## src/rtl/prio_enc_pkg.sv

```systemverilog
// prio_enc_pkg: shared widths and the empty-request code for the 4-to-2 priority encoder
package prio_enc_pkg;
  localparam int N_REQ = 4;
  localparam int IDX_W = 2;
  localparam logic [IDX_W-1:0] CODE_NONE = 2'b00;
endpackage

```

## src/rtl/prio_enc_4_2_core.sv

```systemverilog
// prio_enc_4_2_core: combinational Boolean equations for the 4-to-2 priority encoder, bit 3 highest
module prio_enc_4_2_core
  import prio_enc_pkg::*;
(
  input  logic [N_REQ-1:0] c_i,
  output logic [IDX_W-1:0] code_o,
  output logic             valid_o
);
  logic [IDX_W-1:0] eq;
  // Encode the highest set bit; an empty request yields CODE_NONE
  always_comb begin
    eq[1]   = c_i[3] | c_i[2];
    eq[0]   = c_i[3] | (~c_i[2] & c_i[1]);
    valid_o = |c_i;
    code_o  = valid_o ? eq : CODE_NONE;
  end
endmodule

```

## src/rtl/priority_enc_4_2_equation.sv

```systemverilog
// priority_enc_4_2_equation: priority encoder core with an optional one-cycle output register
module priority_enc_4_2_equation
  import prio_enc_pkg::*;
#(
  parameter bit OUT_REG = 1
) (
  input  logic             i_clk,
  input  logic             i_rst,
  input  logic [N_REQ-1:0] i_code,
  output logic [IDX_W-1:0] o_code,
  output logic             o_valid
);
  logic [IDX_W-1:0] code_d;
  logic             valid_d;
  prio_enc_4_2_core u_core (
    .c_i     (i_code),
    .code_o  (code_d),
    .valid_o (valid_d)
  );
  if (OUT_REG) begin : g_reg
    logic [IDX_W-1:0] code_q;
    logic             valid_q;
    // Register the encoder result; reset wins over the sampled request
    always_ff @(posedge i_clk) begin
      code_q  <= i_rst ? CODE_NONE : code_d;
      valid_q <= i_rst ? 1'b0 : valid_d;
    end
    assign o_code  = code_q;
    assign o_valid = valid_q;
  end else begin : g_comb
    logic unused_clk_rst;
    assign unused_clk_rst = ^{i_clk, i_rst};
    assign o_code  = code_d;
    assign o_valid = valid_d;
  end
endmodule

```

## config.mk

```make
export PLATFORM = ihp-sg13g2
export DESIGN_NAME = priority_enc_4_2_equation
export DESIGN_NICKNAME = d
export VERILOG_FILES = /design/src/rtl/prio_enc_pkg.sv /design/src/rtl/prio_enc_4_2_core.sv /design/src/rtl/priority_enc_4_2_equation.sv
export SDC_FILE = /design/constraint.sdc
export NUM_CORES = 1
export LEC_CHECK = 0
export BUFFER_PORTS_ARGS = -buffer_cell sg13g2_buf_2
export CORE_AREA = 20 20 83 86
export DETAILED_ROUTE_END_ITERATION = 16
export DIE_AREA = 0 0 103 106
export PLACE_DENSITY = 0.3
export SLEW_MARGIN = 10
export SYNTH_ARGS = -nofsm -noshare
export SYNTH_HDL_FRONTEND = slang
export SYNTH_SLANG_ARGS = --single-unit
```

## constraint.sdc

```tcl
create_clock -name i_clk -period 0.8 [get_ports i_clk]
set_clock_uncertainty 0.1 [all_clocks]
set_input_delay 0.16 -clock i_clk [delete_from_list [all_inputs] [get_ports i_clk]]
set_output_delay 0.16 -clock i_clk [all_outputs]
set_load 0.02 [all_outputs]
```

# After elaboration in Yosys (flattened, before gate mapping)

Index checks and enable logic that the tools add are counted.

Bits of input ports: 6
ROM bits: 0
Memories: 0
Memory bits (writable): 0
Output and inout port bits: 3
Word-level logic and storage cells: 9
Register bits: 3
Bits in latches: 0

Multipliers: 0
Divide/modulo/power cells: 0
Reductions and logical operators: 2
Magnitude comparators: 0
Muxes and demuxes: 0
Shifts and indexed selects: 0
Eq/ne operators: 0
Add/subtract/negate cells: 0
Bitwise operators: 5

Operator list:

| cell               | count |
|---|---|
| OR reduction 4 bit | 1 |
| inverter 1 bit     | 2 |
| bitwise OR 1 bit   | 2 |
| OR reduction 2 bit | 1 |
| bitwise AND 1 bit  | 1 |

# Logic depth before layout (Yosys ltp)

Gate-level depths: netlist (run 1).

Depth after elaboration: 3
Mapped depth: 2

# Cells and area by module

From an unflattened synthesis (run 1), not the netlist that was laid out.

Cell total of the unflattened synthesis: 11
Area total of the unflattened synthesis: 221.4 um^2

By module, submodules not included:

| module                    | seq. area each (um^2) | area each (um^2) | cells each | times used |
|---|---|---|---|---|
| priority_enc_4_2_equation | 147.0                 | 181.4            | 7          | 1 |
| prio_enc_4_2_core         | 0.0                   | 39.9             | 4          | 1 |

# Least setup slack after synthesis (run 1)

No wires, ideal clock.

Path type: input port to flip-flop
Start point: input i_code[2]
End point: register g_reg.code_q[0] (netlist: o_code[0])
Data required time: 578 ps
Data arrival time: 286 ps
Slack: 292 ps
Cell stages on the path: 2
Buffers on the path: 0
Library setup time: 122 ps
Cells stage by stage: nand2b_1 > a21oi_1

Word-level cells in the longest chain between the ends: 3

Ends and longest elaborated chain:

| what                                                                           | line                                             | source |
|---|---|---|
| start, declared                                                                | priority_enc_4_2_equation.sv:9                   | `input logic [N_REQ-1:0] i_code,` |
| OR reduction 4 bit / inverter 1 bit (equally long branches)                    | prio_enc_4_2_core.sv:14, prio_enc_4_2_core.sv:13 |  |
| inverter 1 bit (no source line) / bitwise AND 1 bit (equally long branches)    | -                                                |  |
| OR reduction 2 bit (no source line) / bitwise OR 1 bit (equally long branches) | -                                                |  |
| end signal, assigned                                                           | priority_enc_4_2_equation.sv:25                  | `code_q <= i_rst ? CODE_NONE : code_d;` |
| end, declared                                                                  | priority_enc_4_2_equation.sv:21                  | `logic [IDX_W-1:0] code_q;` |

Several ways; a longest one is shown, not always the timed one.
A chain may end at the register's enable or synchronous reset.

# Final worst setup path (run 1)

Start point: register g_reg.valid_q (netlist: o_valid)
End point: output o_valid

RTL lines:

| what                   | line                            | source |
|---|---|---|
| start, declared        | priority_enc_4_2_equation.sv:22 | `logic valid_q;` |
| start signal, assigned | priority_enc_4_2_equation.sv:26 | `valid_q <= i_rst ? 1'b0 : valid_d;` |
| end, declared          | priority_enc_4_2_equation.sv:11 | `output logic o_valid` |

No word-level cell between the ends.

==> tab_implementation.tex, run 1 <==
\begin{tabular}{lr}
\hline
Metric & Value \\
\hline
\multicolumn{2}{l}{\textbf{Place}} \\
Number of cells after detailed placement & 21 \\
DP Area & 295.7 um2 \\
IO Port Bufs & 8 \\
Routability congestion estimate from global placement & 0.5171 \\
\multicolumn{2}{l}{\textbf{Global routing}} \\
Remaining global-route overflow & 0 \\
Maximum number of pins on one net before global-route repair & 4 \\
Number of antenna violations at the first check in global routing & 0 \\
GRT Total Usage & 0.009729 \\
Vias in the first global route & 139 \\
Wire length of the first global-routing pass & 885 um \\
\multicolumn{2}{l}{\textbf{Floorplan}} \\
Placement Rows & 16 \\
Die Area & 0.01092 mm2 \\
Floorplan Core Area & 0.003774 mm2 \\
Height of the die & 106 um \\
Number of top-level design ports & 9 \\
Effective utilization at floorplan & 0.05529 \\
Well tap count & 0 \\
Die width & 103 um \\
\multicolumn{2}{l}{\textbf{Worst hold path}} \\
Type of the worst min-delay path & input pin to register \\
Worst hold path stage count & 2 \\
\multicolumn{2}{l}{\textbf{Layout}} \\
Area taken by multi-input logic gates & 48.99 um2 \\
Most frequent standard cell in the layout excluding fill and tap cells & sg13g2\_buf\_2 \\
Sequential cell area in the final layout & 147.0 um2 \\
Most frequent cells in the layout & sg13g2\_buf\_2, sg13g2\_nor2\_1, sg13g2\_dfrbpq\_1, sg13g2\_tiehi \\
Final instance area & 328.4 um2 \\
Share of layout cells above drive strength 1 & 0.4400 \\
Number of nets in the finished design & 32 \\
Area growth from synthesis to final layout & 57.39\% \\
Final design utilization & 0.08702 \\
Post-layout instance count excluding filler cells & 25 \\
Final-layout fill cell count & 297 \\
Antenna cells & 0 \\
\multicolumn{2}{l}{\textbf{Timing}} \\
Final setup viols & 0 \\
Pins over their fanout limit & 0 \\
Final count of pins violating max slew & 0 \\
Post-layout minimum cycle time & 0.6630 ns \\
Tcrit/Tclk final & 0.8287 \\
Final-report hold violation count & 0 \\
Pin slew with the least headroom to its limit & 0.07663 ns \\
Setup tns final & 0 ns \\
Highest Clock Rate & 1508 MHz \\
Setup repair after global routing missed its margin & false \\
Worst slew slack as a fraction of its limit & 0.9694 \\
\multicolumn{2}{l}{\textbf{Routing}} \\
Post-detailed-route via-to-cell ratio & 4.360 \\
Total DRC errors in the routed layout & 0 \\
Count of routing violations after the opening detailed-route iteration & 10 \\
Number of routed nets with antenna violations & 0 \\
Drt first pass iters & 2 \\
Detailed-route wire length & 580 um \\
Detailed-route via count & 109 \\
Wirelength per Cell & 23.20 um \\
\multicolumn{2}{l}{\textbf{Synth}} \\
Flip-flop and latch count after synthesis & 3 \\
Number of distinct library cells after synthesis & 6 \\
Cell area after synthesis & 208.7 um2 \\
Yosys Warn Count & 1 \\
Number of instances in the synthesized netlist & 11 \\
Per-instance average area after synthesis & 18.97 um2 \\
Share of synthesized area occupied by flip-flops and latches & 0.7043 \\
\multicolumn{2}{l}{\textbf{Clock tree}} \\
Root Driver & sg13g2\_buf\_2 \\
Number of post-CTS setup repair buffers & 0 \\
CTS-repair resized insts & 0 \\
H-tree depth & 1 \\
TritonCTS clock tree & built \\
Clk pin slew, worst setup/hold paths & 0.03 ns \\
Number of CTS-inserted buffers & 3 \\
Cts-stage hold buffer count & 0 \\
Largest buffer count on any clock path & 2 \\
Num Clock Sinks & 3 \\
\multicolumn{2}{l}{\textbf{Critical path}} \\
Type of the worst setup path & register to primary output \\
WP data required & 0.54 ns \\
Delay-heaviest family, CP & flip-flops \\
Setup crit end kind & primary output \\
Signal arrival time at the worst endpoint & 0.40 ns \\
Element type at the critical path start & register \\
CP bufs+invs & 1 \\
Critical path peak fanout & 1 \\
Series of cell instances along the critical path & buf\_2 \\
Slowest stage cell on the critical path & sg13g2\_dfrbpq\_1 \\
Max stage delay on crit path & 0.17 ns \\
Logic depth of the worst path, buffers included & 1 \\
\multicolumn{2}{l}{\textbf{Power and ir drop}} \\
Cell-internal power & 0.3007 mW \\
Comb power frac & 0.084 \\
Power per cell area & 1116 mW/mm2 \\
Worst vdd rail ir drop & 0.3588 mV \\
Proportion of power drawn by flip-flops and latches & 0.577 \\
Switching Share & 0.1788 \\
Net switching power & 0.06551 mW \\
Clock network fraction of total power & 0.339 \\
Leakage power summed over all cells & 214.1 nW \\
\multicolumn{2}{l}{\textbf{Run}} \\
Number of violations of the max-capacitance limit & 0 \\
\multicolumn{2}{l}{\textbf{Outcome}} \\
Outcome & finished, final reports clean \\
\hline
\end{tabular}
[metal layers]
| metal | track usage | wire length (um) | vias to the layer above |
|---|---|---|---|
| Metal5 | 0 | 0 | - |
| Metal4 | 0 | 0 | 0 |
| Metal3 | 0.02370 | 445 | 0 |
| Metal2 | 0.01333 | 135 | 48 |
| Metal1 | - | - | 61 |
[power groups by stage]
stage | Clock, mW | Sequential (mW) | Combinational, mW
after floorplan | 0 | 0.218 | 0.00628
after global placement | 0 | 0.213 | 0.0313
after detailed placement | 0 | 0.213 | 0.0309
after CTS | 0.128 | 0.211 | 0.0310
after global routing | 0.139 | 0.212 | 0.0346
final | 0.124 | 0.211 | 0.0308
[through the flow]
| stage | power, mW | worst slack (ns) | hold slack, ns |
|---|---|---|---|
| floorplan | 0.2247 | 0.2916 | 0.1127 |
| CTS | 0.3706 | 0.1324 | 0.05305 |
| global route | 0.3852 | 0.1015 | 0.05669 |
| detailed placement | 0.2439 | 0.1925 | 0.1965 |
| finish | 0.3664 | 0.1370 | 0.05499 |
| global placement | 0.2444 | 0.1730 | 0.1937 |
[path summary, 6_finish.rpt]
path | start | endpoint | slack [ns]
worst max-delay path | o_valid$_SDFF_PP0_ | o_valid | 0.14
worst min-delay path | i_rst | o_code[0]$_SDFF_PP0_ | 0.05
[state kept, by name, summed over array words and instances, names as in the netlist]
name / count
o_code: 2
o_valid: 1
[cells in the mapped netlist, drive strengths merged]
cell,n,area (um2)
a21oi,2,18.14
dfrbpq,3,147.0
inv,1,5.443
nand2b,1,9.072
nor2,3,21.77
tiehi,1,7.258
[cell type report]
cell class / instances / area share
repair buffers: 8 / 0.2210
clock inverters: 1 / 0.01657
clock buffers: 3 / 0.08287
flip-flops and latches: 3 / 0.4475
tie cells: 3 / 0.06630
inverters: 1 / 0.01657
multi-input cells: 6 / 0.1492
[cells by family (layout without fill, tap and decap cells)]
family	after synthesis	in the layout	synth area share
compound gates	2	2	0.08696
buf+inv	1	13	0.02609
flops	3	3	0.7043
other cells	1	3	0.03478
simple gates	4	4	0.1478
Power figures use the tool's default switching activity.
==> run 2: changes to the inputs <==
- ABC_AREA: not set -> 1
==> run 2 against run 1 <==
- global-route usage is essentially flat
- non-clock buffer count is the same
- sequential share of layout area shrank 6.5 points
- clock-buffer cell count stayed put
- largest power group unchanged
==> tab_implementation.tex, run 2 <==
\begin{tabular}{lr}
\hline
Metric & Value \\
\hline
\multicolumn{2}{l}{\textbf{Critical path}} \\
Signal arrival time at the worst endpoint & 0.40 ns \\
Series of cell instances along the critical path & buf\_2 \\
CP bufs+invs & 1 \\
Max stage delay on crit path & 0.17 ns \\
Element type at the critical path start & register \\
Setup crit end kind & primary output \\
Slowest stage cell on the critical path & sg13g2\_dfrbpq\_1 \\
Delay-heaviest family, CP & flip-flops \\
Type of the worst setup path & register to primary output \\
Critical path peak fanout & 1 \\
Logic depth of the worst path, buffers included & 1 \\
WP data required & 0.54 ns \\
\multicolumn{2}{l}{\textbf{Power and ir drop}} \\
Power per cell area & 973.8 mW/mm2 \\
Worst vdd rail ir drop & 0.8881 mV \\
Leakage power summed over all cells & 212.4 nW \\
Net switching power & 0.06748 mW \\
Switching Share & 0.1802 \\
Proportion of power drawn by flip-flops and latches & 0.566 \\
Cell-internal power & 0.3069 mW \\
Clock network fraction of total power & 0.326 \\
Comb power frac & 0.108 \\
\multicolumn{2}{l}{\textbf{Clock tree}} \\
Largest buffer count on any clock path & 2 \\
Cts-stage hold buffer count & 0 \\
H-tree depth & 1 \\
CTS-repair resized insts & 0 \\
Root Driver & sg13g2\_buf\_2 \\
Num Clock Sinks & 3 \\
Number of CTS-inserted buffers & 3 \\
Clk pin slew, worst setup/hold paths & 0.03 ns \\
TritonCTS clock tree & built \\
Number of post-CTS setup repair buffers & 0 \\
\multicolumn{2}{l}{\textbf{Worst hold path}} \\
Type of the worst min-delay path & input pin to register \\
Worst hold path stage count & 2 \\
\multicolumn{2}{l}{\textbf{Floorplan}} \\
Placement Rows & 16 \\
Floorplan Core Area & 0.003774 mm2 \\
Die width & 103 um \\
Effective utilization at floorplan & 0.07019 \\
Die Area & 0.01092 mm2 \\
Well tap count & 0 \\
Height of the die & 106 um \\
Number of top-level design ports & 9 \\
\multicolumn{2}{l}{\textbf{Layout}} \\
Most frequent standard cell in the layout excluding fill and tap cells & sg13g2\_buf\_2 \\
Number of nets in the finished design & 36 \\
Most frequent cells in the layout & sg13g2\_buf\_2, sg13g2\_nand2\_2, sg13g2\_inv\_2, sg13g2\_dfrbpq\_1, sg13g2\_tiehi \\
Final instance area & 384.7 um2 \\
Share of layout cells above drive strength 1 & 0.7241 \\
Antenna cells & 0 \\
Number of flip-flops in the largest register & 2 \\
Area growth from synthesis to final layout & 45.21\% \\
\multicolumn{2}{l}{\textbf{Place}} \\
Routability congestion estimate from global placement & 0.5107 \\
IO Port Bufs & 8 \\
Worst setup slack after placement & 0.1524 ns \\
DP Area & 352.0 um2 \\
Half-perimeter wire length after placement & 507.4 um \\
\multicolumn{2}{l}{\textbf{Synth}} \\
Flip-flop and latch count after synthesis & 3 \\
Yosys top cell by area & sg13g2\_dfrbpq\_1 \\
Per-instance average area after synthesis & 17.66 um2 \\
Number of distinct library cells after synthesis & 8 \\
Yosys Warn Count & 1 \\
Cell area after synthesis & 264.9 um2 \\
Share of synthesized area occupied by flip-flops and latches & 0.5548 \\
Proportion of netlist area held by the largest area contributor & 0.5548 \\
Top\_reg\_cell synth & sg13g2\_dfrbpq\_1 \\
Number of instances in the synthesized netlist & 15 \\
Top post-synthesis cells by area & sg13g2\_dfrbpq\_1, sg13g2\_nand2\_2, sg13g2\_inv\_2 \\
Most used standard cells in the synthesized netlist & sg13g2\_dfrbpq\_1, sg13g2\_inv\_2, sg13g2\_nand2\_2 \\
\multicolumn{2}{l}{\textbf{Routing}} \\
Metal4 routed WL & 0 um \\
Total DRC errors in the routed layout & 0 \\
Detailed-route via count & 123 \\
Drt first pass iters & 2 \\
Wire length on Metal3 & 458 um \\
Number of routed nets with antenna violations & 0 \\
Wirelength per Cell & 20.45 um \\
Wire length the detailed router placed on Metal2 & 135 um \\
Top routing layer in use & Metal3 \\
Count of routing violations after the opening detailed-route iteration & 5 \\
Post-detailed-route via-to-cell ratio & 4.241 \\
Detailed-route wire length & 593 um \\
\multicolumn{2}{l}{\textbf{Timing}} \\
Post-layout minimum cycle time & 0.6560 ns \\
Worst slew slack as a fraction of its limit & 0.9749 \\
Final-report hold violation count & 0 \\
Tcrit/Tclk final & 0.8200 \\
Setup tns final & 0 ns \\
Highest Clock Rate & 1524 MHz \\
Final setup viols & 0 \\
Worst path setup slack after routing & 0.1440 ns \\
Setup repair after global routing missed its margin & false \\
Final count of pins violating max slew & 0 \\
Pin slew with the least headroom to its limit & 0.06297 ns \\
Pins over their fanout limit & 0 \\
\multicolumn{2}{l}{\textbf{Global routing}} \\
Remaining global-route overflow & 0 \\
Maximum number of pins on one net before global-route repair & 3 \\
GRT Total Usage & 0.009826 \\
Wire length of the first global-routing pass & 943 um \\
Number of antenna violations at the first check in global routing & 0 \\
Vias in the first global route & 151 \\
\multicolumn{2}{l}{\textbf{Run}} \\
Number of violations of the max-capacitance limit & 0 \\
\multicolumn{2}{l}{\textbf{Outcome}} \\
Outcome & finished, final reports clean \\
\hline
\end{tabular}
## run 2: changes by cell type in the layout (fill, tap and decap cells not counted), sizes merged
| cell | before | now |
|---|---|---|
| nand2 | 0 | 3 |
| a21oi | 2 | 0 |
| inv | 2 | 4 |
| nor2b | 0 | 1 |
## run 2: cells by family after synthesis
| kind of cell | after synthesis | synth area share |
|---|---|---|
| flops | 3 | 0.5548 |
| other cells | 1 | 0.02740 |
| buf+inv | 3 | 0.08219 |
| simple gates | 8 | 0.3356 |
## run 2: path summary, 6_finish.rpt
check,from,endpoint,slack [ns]
max,o_code[0]$_SDFF_PP0_,o_code[0],0.14
min,i_rst,o_code[1]$_SDFF_PP0_,0.06
## run 2: routing by layer
metal / up-vias / global-route usage
Metal5: - / 0
Metal4: 0 / 0
Metal2: 55 / 0.01287
Metal1: 68 / -
Metal3: 0 / 0.02436
## run 2: cell type report
type,count,area [um2]
Clock buffer,3,27.22
Timing Repair Buffer,8,72.58
Clock inverter,1,5.443
Sequential cell,3,147.0
Inverter,3,21.77
Multi-Input combinational cell,8,88.91
Fill cell,290,3389
Tie cell,3,21.77
## run 2: per-stage QoR
stage	utilization	instances	hold WS, ns	total power [mW]
after global routing	0.1019	29	0.06209	0.3965
after detailed placement	0.09327	25	0.1984	0.2550
final	0.1019	29	0.05681	0.3746
after global placement	0.09327	25	0.2032	0.2555
after CTS	0.1019	29	0.05563	0.3794
after floorplan	-	17	0.1159	0.2343
## run 2: power groups by stage
| stage | clock network [mW] | logic (mW) | registers, mW |
|---|---|---|---|
| floorplan | 0 | 0.0153 | 0.219 |
| global placement | 0 | 0.0419 | 0.214 |
| detailed placement | 0 | 0.0417 | 0.213 |
| CTS | 0.126 | 0.0418 | 0.212 |
| global route | 0.138 | 0.0460 | 0.212 |
| finish | 0.122 | 0.0406 | 0.212 |
